<file path="config.mk">
export PLATFORM = ihp-sg13g2
export DESIGN_NAME = tri_bus_arbiter
export DESIGN_NICKNAME = d
export VERILOG_FILES = /design/src/rtl/tri_bus_pkg.sv /design/src/rtl/rr_picker.sv /design/src/rtl/tri_bus_arbiter.sv
export SDC_FILE = /design/constraint.sdc
export NUM_CORES = 1
export LEC_CHECK = 0
export BUFFER_PORTS_ARGS = -buffer_cell sg13g2_buf_1
export CELL_PAD_IN_SITES_DETAIL_PLACEMENT = 1
export CELL_PAD_IN_SITES_GLOBAL_PLACEMENT = 1
export CORE_MARGIN = 30
export CORE_UTILIZATION = 53
export CTS_CLUSTER_SIZE = 4
export DETAILED_ROUTE_END_ITERATION = 10
export MAX_ROUTING_LAYER = Metal4
export PLACE_DENSITY = 0.95
export SYNTH_ARGS = -nofsm -noshare
export SYNTH_HDL_FRONTEND = slang
export SYNTH_HIERARCHICAL = 1
export SYNTH_SLANG_ARGS = --single-unit
</file>
<file path="constraint.sdc">
create_clock -name clk -period 8.5 [get_ports clk]
set_input_delay 0.425 -clock clk [delete_from_list [all_inputs] [get_ports clk]]
set_output_delay 0.425 -clock clk [all_outputs]
set_load 0.01 [all_outputs]
</file>
<file path="src/rtl/tri_bus_pkg.sv">
// Shared types and constants for the tri-state bus arbiter.
//   state_e   : arbiter FSM states
//   id_width  : derives the grant index width from the requester count
//   *Min/*Max : legal bounds for MAX_HOLD and TURNAROUND
package tri_bus_pkg;

    typedef enum logic [1:0] {
        StIdle,
        StGrant,
        StTurn
    } state_e;

    localparam int unsigned MaxHoldMin = 1;
    localparam int unsigned MaxHoldMax = 255;
    localparam int unsigned TurnMin    = 1;
    localparam int unsigned TurnMax    = 15;

    // Counter widths sized for the largest legal MAX_HOLD / TURNAROUND.
    localparam int unsigned BeatW = 8;
    localparam int unsigned TurnW = 4;

    function automatic int unsigned id_width(input int unsigned n);
        return (n <= 1) ? 1 : $clog2(n);
    endfunction

endpackage

</file>
<file path="src/rtl/rr_picker.sv">
// Combinational round-robin picker.
//   req     : request vector
//   pointer : highest-priority index (must be < NUM_REQ)
//   any_req : at least one request set
//   winner  : first set request at or after pointer, wrapping
module rr_picker #(
    parameter int unsigned NUM_REQ = 40,
    parameter int unsigned ID_W    = 6
) (
    input  logic [NUM_REQ-1:0] req,
    input  logic [ID_W-1:0]    pointer,
    output logic               any_req,
    output logic [ID_W-1:0]    winner
);

    logic [NUM_REQ-1:0] rotated;
    logic [ID_W-1:0]    offset;
    logic [ID_W:0]      sum;

    always_comb begin
        // Rotate so that the pointer position lands on bit 0.
        rotated = NUM_REQ'({req, req} >> pointer);
        any_req = |rotated;
        offset  = '0;
        for (int i = NUM_REQ - 1; i >= 0; i--) begin
            if (rotated[i]) offset = ID_W'(i);
        end
        // Un-rotate: add the pointer back, modulo NUM_REQ.
        sum = {1'b0, offset} + {1'b0, pointer};
        if (sum >= (ID_W + 1)'(NUM_REQ)) sum = sum - (ID_W + 1)'(NUM_REQ);
        winner = sum[ID_W-1:0];
    end

endmodule

</file>
<file path="src/rtl/tri_bus_arbiter.sv">
// Round-robin owner sequencer for a shared tri-state bus.
//   clk, reset_n : clock, asynchronous active-low reset
//   req          : per-requester level requests
//   last         : final-beat marker, only the owner's bit is used
//   bus_ready    : consumer accepted the current beat
//   enable       : registered zero-or-one-hot driver enables
//   grant_valid  : an enable is high
//   grant_id     : current owner, holds the previous owner while idle
module tri_bus_arbiter
    import tri_bus_pkg::*;
#(
    parameter int unsigned NUM_REQ    = 40,
    parameter int unsigned MAX_HOLD   = 8,
    parameter int unsigned TURNAROUND = 1,
    localparam int unsigned ID_W      = id_width(NUM_REQ)
) (
    input  logic               clk,
    input  logic               reset_n,
    input  logic [NUM_REQ-1:0] req,
    input  logic [NUM_REQ-1:0] last,
    input  logic               bus_ready,
    output logic               enable [NUM_REQ],
    output logic               grant_valid,
    output logic [ID_W-1:0]    grant_id
);

    if (TURNAROUND < TurnMin || TURNAROUND > TurnMax) begin : g_bad_turnaround
        $error("tri_bus_arbiter: TURNAROUND must be within 1..15");
    end
    if (MAX_HOLD < MaxHoldMin || MAX_HOLD > MaxHoldMax) begin : g_bad_max_hold
        $error("tri_bus_arbiter: MAX_HOLD must be within 1..255");
    end

    state_e             state_q;
    logic [ID_W-1:0]    ptr_q;
    logic [BeatW-1:0]   beat_q;
    logic [TurnW-1:0]   turn_q;
    logic [NUM_REQ-1:0] en_q;

    logic               any_req;
    logic [ID_W-1:0]    winner;
    logic               release_grant;
    logic [ID_W-1:0]    ptr_next;

    rr_picker #(
        .NUM_REQ (NUM_REQ),
        .ID_W    (ID_W)
    ) u_picker (
        .req     (req),
        .pointer (ptr_q),
        .any_req (any_req),
        .winner  (winner)
    );

    always_comb begin
        // Abort on a dropped request, otherwise only an accepted beat can end the burst.
        release_grant = !req[grant_id] ||
                        (bus_ready && (last[grant_id] || beat_q == BeatW'(MAX_HOLD - 1)));
        ptr_next      = (grant_id == ID_W'(NUM_REQ - 1)) ? '0 : grant_id + 1'b1;
        for (int i = 0; i < NUM_REQ; i++) begin
            enable[i] = en_q[i];
        end
    end

    always_ff @(posedge clk or negedge reset_n) begin
        if (!reset_n) begin
            state_q     <= StIdle;
            ptr_q       <= '0;
            beat_q      <= '0;
            turn_q      <= '0;
            en_q        <= '0;
            grant_valid <= 1'b0;
            grant_id    <= '0;
        end else begin
            case (state_q)
                StIdle: begin
                    if (any_req) begin
                        state_q     <= StGrant;
                        en_q        <= NUM_REQ'(1) << winner;
                        grant_valid <= 1'b1;
                        grant_id    <= winner;
                        beat_q      <= '0;
                    end
                end
                StGrant: begin
                    if (release_grant) begin
                        state_q     <= StTurn;
                        en_q        <= '0;
                        grant_valid <= 1'b0;
                        ptr_q       <= ptr_next;
                        turn_q      <= TurnW'(TURNAROUND - 1);
                    end else if (bus_ready) begin
                        beat_q <= beat_q + 1'b1;
                    end
                end
                StTurn: begin
                    // Requests are only looked at in the last gap cycle.
                    if (turn_q != '0) begin
                        turn_q <= turn_q - 1'b1;
                    end else if (any_req) begin
                        state_q     <= StGrant;
                        en_q        <= NUM_REQ'(1) << winner;
                        grant_valid <= 1'b1;
                        grant_id    <= winner;
                        beat_q      <= '0;
                    end else begin
                        state_q <= StIdle;
                    end
                end
                default: state_q <= StIdle;
            endcase
        end
    end

endmodule

</file>
# Yosys cells after proc, flatten, opt, wreduce, memory -nomap -nowiden
# Index checks and enable logic that the tools add are counted.
totals:
  ff_bits: 67
  latch_bits: 0
  ram_bits: 0
  rom_bits: 0
  inputBits: 83
  output_inout_bits: 47
  word_cells: 112
  memories: 0
op_classes:
  addsub: 5
  n_mul: 0
  n_div: 0
  magnitude_cmp: 2
  n_eq_ne: 10
  n_shift: 2
  n_mux: 70
  n_bitwise: 0
  reduce_logical: 16
ops:
  columns: ["op", "n"]
  rows:
  - ["2-to-1 mux 6 bit", 44]
  - ["2-to-1 mux 40 bit", 3]
  - ["case mux 40 bit (3 select lines)", 1]
  - ["right shift 80 x 6 -> 40 bit", 1]
  - ["OR reduction 40 bit", 1]
  - ["<< shifter 1 x 6 -> 40 bit, first input constant", 1]
  - ["2-to-1 mux 8 bit", 4]
  - ["case mux 8 bit (3 select lines)", 1]
  - ["binary-select mux 1 bit (select 6 bit)", 2]
  - ["!= test 2 bit, second input constant", 6]
  - ["case mux 6 bit (2 select lines)", 1]
  - ["AND reduction 3 bit", 3]
  - ["adder 8 x 1 -> 8 bit, second input constant", 1]
  - ["equality test 8 x 3 -> 1 bit, second input constant", 1]
  - ["2-to-1 mux 4 bit", 2]
  - ["case mux 4 bit (2 select lines)", 1]
  - ["adder 6 x 6 -> 7 bit", 1]
  - [">= comparator 7 x 6 -> 1 bit, second input constant", 1]
  - ["less-than comparator 6 x 7 -> 1 bit, second input constant", 1]
  - ["adder 6 x 1 -> 6 bit, second input constant", 1]
  - ["equality test 6 bit, second input constant", 1]
  - ["2-to-1 mux 1 bit", 6]
  - ["2-to-1 mux 2 bit", 3]
  - ["case mux 2 bit (3 select lines)", 1]
  - ["other kinds (14)", 17]

# Depth between registers and ports, before layout
# Gate-level depths: netlist (run 1).
depth:
  depth_word: 48
  ltp_mapped: 27
  ltp_nobuf: 21

# Modules after synthesis
# The synthesis (run 1) kept the hierarchy.
by_module_without_submodules:
  columns: ["mod", "instances", "cells_each", "area_per_inst_um2", "seq_area_each_um2"]
  rows:
  - ["rr_picker", 1, 692, 9576.9, 0.0]
  - ["tri_bus_arbiter", 1, 386, 6967.0, 3282.2]

# Least setup slack after synthesis (run 1)
# OpenSTA, ideal clock, no wires.
synth_path:
  path_kind: "input -> register"
  start: "input port req[29]"
  end: "register en_q[7]"
  setup_ns: 0.117
  t_arrival_ns: 3.495
  t_required_ns: 8.383
  path_slack_ns: 4.888
  path_stages: 25
  n_path_buf: 4
  cell_sequence: "buf_1 > mux4_1 > mux2_1 > buf_1 > mux2_1 > a221oi_1 > a22oi_1 > or2_1 > nor4_1 > nor3_2 > o21ai_1 > a221oi_1 > buf_2 > o21ai_1 > nand3_1 > xnor2_1 > buf_4 > a21o_1 > a221oi_1 > nor4_2 > nor3_1 > nand2_1 > nor3_1 > nor2b_1 > a21o_1"
synth_via:
  elab_chain_cells: 48
  word_cells_on_any_way: 56
  classes_between: "add/sub (2); order compare (1); eq/ne (1); shift (2); mux (46); reduce/logical (4)"
synth_lines:
  columns: ["element", "line_no", "rtl"]
  rows:
  - ["from (decl)", "tri_bus_arbiter.sv:19", "input logic [NUM_REQ-1:0] req,"]
  - ["right shift 80 x 6 -> 40 bit (*)", "rr_picker.sv:22", "rotated = NUM_REQ'({req, req} >> pointer);"]
  - ["2-to-1 mux 6 bit (39 in series)", "rr_picker.sv:26", "if (rotated[i]) offset = ID_W'(i);"]
  - ["2-to-1 mux 6 bit (*)", "rr_picker.sv:26", null]
  - ["adder 6 x 6 -> 7 bit (*)", "rr_picker.sv:29", "sum = {1'b0, offset} + {1'b0, pointer};"]
  - ["subtractor 6 bit / >= comparator 7 x 6 -> 1 bit (equally long branches)", "rr_picker.sv:30", "if (sum >= (ID_W + 1)'(NUM_REQ)) sum = sum - (ID_W + 1)'(NUM_REQ);"]
  - ["2-to-1 mux 6 bit (*)", "rr_picker.sv:30", null]
  - ["via winner[5]", "tri_bus_arbiter.sv:41", "logic [ID_W-1:0] winner;"]
  - ["<< shifter 1 x 6 -> 40 bit (*)", "tri_bus_arbiter.sv:79, tri_bus_arbiter.sv:102", null]
  - ["2-to-1 mux 40 bit (*)", "tri_bus_arbiter.sv:77, tri_bus_arbiter.sv:100", null]
  - ["2-to-1 mux 40 bit", "tri_bus_arbiter.sv:98", "if (turn_q != '0) begin"]
  - ["case mux 40 bit (3 select lines) (*)", "tri_bus_arbiter.sv:75", "case (state_q)"]
  - ["to (signal assigned)", "tri_bus_arbiter.sv:79", "en_q <= NUM_REQ'(1) << winner;"]
  - ["to (signal assigned)", "tri_bus_arbiter.sv:102", "en_q <= NUM_REQ'(1) << winner;"]
  - ["to (decl)", "tri_bus_arbiter.sv:38", "logic [NUM_REQ-1:0] en_q;"]
# Mark *: on every way through the listed nets, which the timed path passes. The rest lies on a longest branch. The select of a mux whose other input is x is not followed.
# A chain may end at the register's enable or synchronous reset.

# Final worst setup path (run 1)
layout_path:
  start: "register ptr_q[0]"
  end: "register en_q[7]"
layout_via:
  elab_chain_cells: 48
  word_cells_on_any_way: 50
  classes_between: "add/sub (2); order compare (1); shift (2); mux (44); reduce/logical (1)"
layout_lines:
  columns: ["element", "line_no", "rtl"]
  rows:
  - ["from (decl)", "tri_bus_arbiter.sv:35", "logic [ID_W-1:0] ptr_q;"]
  - ["from (signal assigned)", "tri_bus_arbiter.sv:90", "ptr_q <= ptr_next;"]
  - ["right shift 80 x 6 -> 40 bit", "rr_picker.sv:22", null]
  - ["2-to-1 mux 6 bit (40 in series)", "rr_picker.sv:26", null]
  - ["adder 6 x 6 -> 7 bit (*)", "rr_picker.sv:29", null]
  - ["subtractor 6 bit / >= comparator 7 x 6 -> 1 bit (equally long branches)", "rr_picker.sv:30", null]
  - ["2-to-1 mux 6 bit (*)", "rr_picker.sv:30", null]
  - ["via winner[5]", "tri_bus_arbiter.sv:41", null]
  - ["<< shifter 1 x 6 -> 40 bit (*)", "tri_bus_arbiter.sv:79, tri_bus_arbiter.sv:102", null]
  - ["2-to-1 mux 40 bit (*)", "tri_bus_arbiter.sv:77, tri_bus_arbiter.sv:100", null]
  - ["2-to-1 mux 40 bit", "tri_bus_arbiter.sv:98", null]
  - ["case mux 40 bit (3 select lines) (*)", "tri_bus_arbiter.sv:75", null]
# Marks and branches as above.

==> flow_summary.ini, run 1 <==
[floorplanning]
start_util_pct = 54.0
taps = 0
ios = 130
coreArea_mm2 = 0.0306
rows = 46
die_h_um = 237
die_x_um = 237
die_area_mm2 = 0.0560

[sta]
rsz0062_at_grt = no
hold_ws_ns = 0.310
min_period_ns = 5.79
drv_slew = 0
final-setup-viol-count = 0
timing.final.crit_share_pct = 68.1
setup_ws_ns = 2.71
worst_slew_pin_slew_ns = 0.492
clock_skew_ns = 0.00529
fanout_violations = 1
fin_tns_setup_ns = 0
relSlewSlack_pct = 80.4
hold_violations = 0
timing.fmax_ghz = 0.173

[logic_synthesis]
synthMuxAreaShare_pct = 32.5
ys_warn_count = 4
synth_area_mm2 = 0.0165
ys_ff_latch = 67
synth.distinct_cells = 35
synth_ff_type = dfrbpq_1
synth_cells = 1078
synth_seq_area_share_pct = 19.8
synth_comb_area_leader = multiplexers
syn_nets = 1161
yosys.area_share.simple_pct = 24.9
synth.avg_cell_area_um2 = 15.3
synth_compound_area_share_pct = 13.0
synth_xor_area_share_pct = 0.877

[drt]
drtIter0Drc = 1551
wl_metal2_mm = 27.0
metal4WireLength_mm = 8.76
drt_pre_antenna_iters = 8
antenna_left = 0
wl_mm = 60.0
via_count = 11200
wl_metal3_mm = 24.3
drc_errors = 0
via_per_inst = 8.97
wl_per_cell_um = 48.2

[final_layout]
layout-drive-gt1-share_pct = 2.25
diodes = 0
layout.nets = 1317
final_cell_mix = buf_1 (240), mux2_1 (107), nand2_1 (92)
syn2layout_area_growth_pct = 7.98
fillers = 2105
layout_commonest_cell = buf_1

[clocking]
post-cts-setup-buffer-count = 0
clockBufferDepth = 2
cts_tree = built
ctsResizeCount = 0
cts_sinks = 67
postCtsHoldBufs = 0
clock_latency_ns = 0.30
cts_root_buf = buf_8
clkTransAtPathRegs_ns = 0.03
numCtsBuffers = 17
htreeDepth = 4

[placed_design]
numPortBuffers = 129
gp_congestion = 0.810
dp_hpwl_mm = 44.1
place_ws_ns = 3.26

[global_routing]
grt_start_max_net_pins = 17
gr-usage-all-layers_pct = 19.4
antenna_found_initial = 0
grt_pass1_vias = 10500
gr-total-overflow = 0
grt_pass1_wl_mm = 87.8

[run_status]
status = finished, violations left
failed_checks = max-fanout violations

[critical_path]
worstReg2RegStart = ptr_q[0]$_DFFE_PN0P_
timing.reg2reg.worst_path_depth = 24
cp_data_arrival_time_ns = 5.97
r2r_end = en_q[7]$_DFFE_PN0P_
worstSetupEndpointType = flop
worst-setup-path-type = flop to flop
crit_end = en_q[7]$_DFFE_PN0P_
crit_start = ptr_q[0]$_DFFE_PN0P_
startpoint_type = flop
required_ns = 8.68
r2r_slack_ns = 2.71
cp_max_fo = 8

[worst_hold_path]
hp-class = flop to flop
hp-start = en_q[20]$_DFFE_PN0P_

[flow_run]
cap_viol_max_count = 0
[Yosys cell counts, drive strengths merged, types with 13 or more instances]
cell / number / share of area, %
dfrbpq: 67 / 20
a221oi: 19 / 1.7
a21oi: 33 / 1.8
mux4: 90 / 21
and2: 32 / 1.8
nand2: 96 / 4.3
nor2b: 24 / 1.3
or2: 27 / 1.5
nor4: 13 / 0.99
inv: 42 / 1.4
o21ai: 62 / 3.4
nand3: 48 / 2.6
a22oi: 42 / 2.8
and3: 13 / 1.0
a21o: 44 / 3.4
nor3: 40 / 2.3
nand4: 28 / 1.8
nand2b: 42 / 2.3
nor2: 75 / 3.3
mux2: 107 / 12
buf: 103 / 7.5
[state kept, by name, indices dropped and copies added (netlist names)]
signal and flops:
beat_q 8, en_q 40, grant_id 6, grant_valid 1, ptr_q 6, state_q 2
turn_q 4
[critical path, cell delays in order, from the launching register on]
cell and delay (ns):
dfrbpq_1 0.31, buf_1 0.31, buf_1 0.27, buf_1 0.33, mux2_1 0.27, a22oi_1 0.24
a21oi_1 0.13, a221oi_1 0.31, nand4_1 0.18, a22oi_1 0.14, nand2_1 0.10, nor3_2 0.11
o21ai_1 0.19, a221oi_1 0.38, a221oi_1 0.11, o21ai_1 0.39, nand2_2 0.29, a21o_1 0.16
a221oi_1 0.16, nor4_2 0.13, nor3_1 0.27, nand2_1 0.29, nor3_1 0.31, nor2b_1 0.18
a21o_1 0.10
[worst min-delay path by stage]
stage / end / slack [ns] / depth (start not counted)
2_1_floorplan: turn_q[3]$_DFFE_PN0P_ / 0.27 / 2
3_3_place_gp: grant_valid$_DFFE_PN0P_ / 0.28 / 2
6_report: en_q[20]$_DFFE_PN0P_ / 0.31 / 2
4_1_cts: en_q[20]$_DFFE_PN0P_ / 0.30 / 2
3_5_place_dp: en_q[4]$_DFFE_PN0P_ / 0.29 / 2
5_1_grt: en_q[26]$_DFFE_PN0P_ / 0.32 / 1
[final cells by class]
| class | instances | area [um2] | share of cell area [%] |
|---|---|---|---|
| multi-input cells | 866 | 11800 | 66.0 |
| flip-flops and latches | 67 | 3280 | 18.4 |
| repair buffers | 240 | 1740 | 9.75 |
| clock buffers | 17 | 749 | 4.19 |
| inverters | 42 | 234 | 1.31 |
| clock inverters | 13 | 70.8 | 0.396 |
[cell families after synthesis]
logic type	Yosys count
flip-flops	67
AO/OA/AOI/OAI	200
multiplexers	197
buffers and inverters	145
AND/OR/NAND/NOR	459
XOR/XNOR	10
[per-stage QoR]
| step | cells | instance area, um2 | utilization (%) |
|---|---|---|---|
| floorplan | 1078 | 16500 | - |
| global placement | 1215 | 17000 | 55.7 |
| detailed placement | 1215 | 17000 | 55.7 |
| CTS | 1245 | 17900 | 58.3 |
| global route | 1245 | 17900 | 58.3 |
| finish | 1245 | 17900 | 58.3 |
[layer usage]
metal	up-vias	share of wire, %	track usage (%)
Metal4	0	15	2.44
Metal3	1172	41	19.5
Metal1	4473	-	-
Metal2	5522	45	36.1
Metal5	-	0	-
Power of run 1 is left out: the tool's default activity adds up to more than one toggle a clock period on the data nets, which glitch-free logic cannot reach.
==> run 2, diff against run 1 <==
CORE_UTILIZATION = 44   (was 53)
PLACE_DENSITY = 0.87   (was 0.95)
clock period = 4.8 ns   (was 8.5 ns; I/O delays follow)
==> flow_summary.ini, run 2 (synthesized netlist as in run 1, its figures left out) <==
[run_status]
status = finished, violations left
failed_checks = max-fanout violations

[drt]
wl_mm = 55.3
antenna_left = 0
via_count = 10400
wl_per_cell_um = 43.2
via_per_inst = 8.13
drtIter0Drc = 1182
drc_errors = 0
drt_pre_antenna_iters = 5

[critical_path]
cp_max_fo = 8
r2r_end = en_q[3]$_DFFE_PN0P_
worst-setup-path-type = flop to flop
cpPeakStageDelay_ns = 0.32
cp_top_family = compound AO/OA/AOI/OAI gates
worstSetupEndpointType = flop
cp_data_arrival_time_ns = 4.93
timing.reg2reg.worst_path_depth = 25
startpoint_type = flop
required_ns = 4.95
crit_cells = 25
r2r_slack_ns = 0.02
worstReg2RegStart = ptr_q[0]$_DFFE_PN0P_
cp_num_buf_inv = 4
worst_path_max_delay_cell = mux4_1

[final_layout]
largest-register = en_q
layout-drive-gt1-share_pct = 4.69
syn2layout_area_growth_pct = 10.2
final_cell_mix = buf_1 (251), mux2_1 (106), mux4_1 (90)
fin_area_mm2 = 0.0182
layout_commonest_cell = buf_1
layout.nets = 1350
diodes = 0
largest_reg_flops = 40
largestRegisters = en_q x40, beat_q x8

[sta]
worst_slew_pin_slew_ns = 0.432
drv_slew = 0
timing.final.crit_share_pct = 99.6
timing.fmax_ghz = 0.209
min_period_ns = 4.78
final-setup-viol-count = 0
clock_skew_ns = 0.00923
relSlewSlack_pct = 82.8
fanout_violations = 1
hold_violations = 0

[floorplanning]
start_util_pct = 44.4
die_area_mm2 = 0.0645
coreArea_mm2 = 0.0373
rows = 51
taps = 0
ios = 130
die_x_um = 254
die_h_um = 254

[clocking]
clock_latency_ns = 0.30
cts_sinks = 67
cts_root_buf = buf_8
clockBufferDepth = 2
cts_tree = built
htreeDepth = 4
clkTransAtPathRegs_ns = 0.03
postCtsHoldBufs = 0
numCtsBuffers = 17

[global_routing]
antenna_found_initial = 0
grt_pass1_wl_mm = 80.1
gr-usage-all-layers_pct = 14.7
gr-total-overflow = 0
grt_start_max_net_pins = 17
grt_pass1_vias = 10200

[placed_design]
gp_congestion = 0.778
dp_hpwl_mm = 41.3
numPortBuffers = 129
place_area_mm2 = 0.0171

[flow_run]
cap_viol_max_count = 0

[worst_hold_path]
hp-class = input port to asynchronous set/reset pin
run 2: cell count changes in the layout (fill, tap and decap cells not counted), moves of 3 or more:
cell	delta
nor3_1	-4
buf_2	+15
buf_4	+6
nand2_2	+3
nor3_2	+4
nand2_1	-3
buf_1	+11
run 2: what timing repair did:
action | 4_1_cts | 5_1_grt
pin swaps | 3 | 13
setup buffers | 5 | 23
setup endpoints to repair | 22 | 40
resized for setup | 4 | 17
run 2: cell type report:
class | count | area, um2
Clock inverter | 13 | 70.8
Fill cell | 2602 | 19100
Inverter | 42 | 234
Multi-Input combinational cell | 866 | 11800
Timing Repair Buffer | 273 | 2070
Clock buffer | 17 | 749
Sequential cell | 67 | 3280
run 2: stage by stage:
| step | TNS [ns] | hold slack (ns) | utilization [%] | setup WS [ns] | std cells |
|---|---|---|---|---|---|
| 6_report | 0 | 0.235 | 48.9 | 0.0216 | 1278 |
| 2_1_floorplan | 0 | 0.266 | - | 1.29 | 1078 |
| 5_1_grt | -3.15 | 0.229 | 48.9 | -0.223 | 1278 |
| 4_1_cts | 0 | 0.228 | 48.3 | 0.0104 | 1255 |
| 3_3_place_gp | 0 | 0.283 | 45.9 | 0.0884 | 1220 |
| 3_5_place_dp | -0.162 | 0.292 | 45.9 | -0.0981 | 1220 |
run 2: worst max path at each step:
stage                              start             endpoint  slack (ns)
CTS                 ptr_q[0]$_DFFE_PN0P_  en_q[3]$_DFFE_PN0P_        0.01
global placement    ptr_q[0]$_DFFE_PN0P_  en_q[7]$_DFFE_PN0P_        0.09
detailed placement  ptr_q[0]$_DFFE_PN0P_  en_q[7]$_DFFE_PN0P_        -0.1
floorplan           ptr_q[0]$_DFFE_PN0P_  en_q[7]$_DFFE_PN0P_        1.29
global route        ptr_q[3]$_DFFE_PN0P_  en_q[9]$_DFFE_PN0P_       -0.22
finish              ptr_q[0]$_DFFE_PN0P_  en_q[3]$_DFFE_PN0P_        0.02
run 2: metal layers:
| layer | track usage [%] | wire (um) |
|---|---|---|
| Metal2 | 27.2 | 26800 |
| Metal3 | 15.7 | 23300 |
| Metal4 | 0.930 | 5170 |
| Metal5 | - | 0 |
Power of run 2 is left out for the same reason.
==> run 3, diff against run 2 <==
CORE_UTILIZATION = 49   (was 44)
PLACE_DENSITY = 0.92   (was 0.87)
clock period = 4.7 ns   (was 4.8 ns; I/O delays follow)
==> flow_summary.ini, run 3 (synthesized netlist as in run 1, its figures left out) <==
[final_layout]
fin_area_mm2 = 0.0186
syn2layout_area_growth_pct = 12.2
register_area_mm2 = 0.00328
layout-drive-gt1-share_pct = 6.55
layout_commonest_cell = buf_1
layout.nets = 1384
diodes = 0
largest_reg_flops = 40
largest-register = en_q
final_cell_mix = buf_1 (264), mux2_1 (103), mux4_1 (90)
fin_util_pct = 55.8
largestRegisters = en_q x40, beat_q x8
fillers = 2303
multi_input_area_mm2 = 0.0119

[flow_run]
cap_viol_max_count = 0

[sta]
final-setup-viol-count = 15
relSlewSlack_pct = 82.0
min_period_ns = 4.81
clock_skew_ns = 0.0158
hold_ws_ns = 0.264
timing.fmax_ghz = 0.208
drv_slew = 0
worst_slew_pin_slew_ns = 0.453
fanout_violations = 1
setup_ws_ns = -0.115
timing.final.crit_share_pct = 102
hold_violations = 0

[clocking]
clkTransAtPathRegs_ns = 0.03
htreeDepth = 4
cts_sinks = 67
clockBufferDepth = 2
numCtsBuffers = 17
cts_root_buf = buf_8
clock_latency_ns = 0.30
postCtsHoldBufs = 0
cts_tree = built

[drt]
drtIter0Drc = 1848
wl_metal2_mm = 29.1
metal4WireLength_mm = 12.0
drt_pre_antenna_iters = 6
wl_metal3_mm = 25.6
wl_mm = 66.7
wl_per_cell_um = 50.8
via_count = 11900
antenna_left = 0
drc_errors = 0
via_per_inst = 9.07

[global_routing]
gr-usage-all-layers_pct = 18.8
grt_start_max_net_pins = 17
grt_pass1_vias = 10800
grt_pass1_wl_mm = 90.6
gr-total-overflow = 0
antenna_found_initial = 0

[critical_path]
worstReg2RegStart = ptr_q[0]$_DFFE_PN0P_
timing.reg2reg.worst_path_depth = 26
r2r_slack_ns = -0.11
r2r_end = en_q[4]$_DFFE_PN0P_
startpoint_type = flop
cp_data_arrival_time_ns = 4.97
worstSetupEndpointType = flop
cp_max_fo = 5
required_ns = 4.86
worst-setup-path-type = flop to flop

[placed_design]
gp_congestion = 0.810
dp_hpwl_mm = 45.9
numPortBuffers = 129
place_area_mm2 = 0.0171

[floorplanning]
die_h_um = 244
die_area_mm2 = 0.0594
rows = 48
taps = 0
ios = 130
coreArea_mm2 = 0.0333
die_x_um = 244
start_util_pct = 49.7

[worst_hold_path]
hp-class = input port to asynchronous set/reset pin

[run_status]
failed_checks = max-fanout violations, negative setup slack
status = finished, violations left
[run 3: cell count changes in the layout (fill, tap and decap cells not counted), moves of 3 or more]
cell	change
buf_4	+5
buf_2	+17
mux2_2	+3
mux2_1	-3
buf_1	+13
[run 3: worst max-delay path by stage]
stage / start / endpoint / slack [ns]
after detailed placement: ptr_q[0]$_DFFE_PN0P_ / en_q[6]$_DFFE_PN0P_ / -0.27
after floorplan: ptr_q[0]$_DFFE_PN0P_ / en_q[7]$_DFFE_PN0P_ / 1.19
after global placement: ptr_q[0]$_DFFE_PN0P_ / en_q[3]$_DFFE_PN0P_ / 0.17
final: ptr_q[0]$_DFFE_PN0P_ / en_q[4]$_DFFE_PN0P_ / -0.11
after CTS: ptr_q[0]$_DFFE_PN0P_ / en_q[39]$_DFFE_PN0P_ / 0.02
after global routing: ptr_q[0]$_DFFE_PN0P_ / en_q[6]$_DFFE_PN0P_ / -0.23
[run 3: cell type report]
class | instances | share of cell area [%]
multi-input cells | 866 | 63.9
flip-flops and latches | 67 | 17.7
repair buffers | 307 | 12.7
clock buffers | 17 | 4.04
inverters | 42 | 1.26
clock inverters | 13 | 0.381
[run 3: critical path, cell delays in order, from the launching register on]
cell and delay [ns]:
dfrbpq_1 0.25, buf_1 0.26, mux4_1 0.36, mux2_1 0.27, mux4_1 0.26, and2_1 0.13
or3_1 0.17, o21ai_1 0.10, and3_1 0.16, nand4_1 0.20, or2_1 0.16, a221oi_1 0.23
buf_1 0.17, buf_1 0.11, a221oi_1 0.07, o21ai_1 0.18, buf_2 0.15, buf_1 0.09
nand4_1 0.13, a221oi_1 0.25, nor4_2 0.13, nor3_2 0.18, nand2_2 0.13, nor3_2 0.24
buf_1 0.14, nand2_1 0.10, o21ai_1 0.07
[run 3: timing repair]
action                     CTS  global route
setup endpoints to repair   40            40
setup buffers               18            39
cloned                       0             0
resized for setup           12            27
pin swaps                    8            27
[run 3: stage by stage]
stage	TNS (ns)	cells	worst slack [ns]
global route	-3.95	1312	-0.234
CTS	0	1273	0.0232
floorplan	0	1078	1.19
global placement	0	1225	0.165
detailed placement	-2.38	1225	-0.266
finish	-0.548	1312	-0.115
[run 3: layer usage]
metal	GRT usage (%)	part of all wire, %	vias up
Metal3	18.3	38	1547
Metal5	-	0	-
Metal4	3.58	18	0
Metal1	-	-	4608
Metal2	34.7	44	5739
Power of run 3 is left out for the same reason.
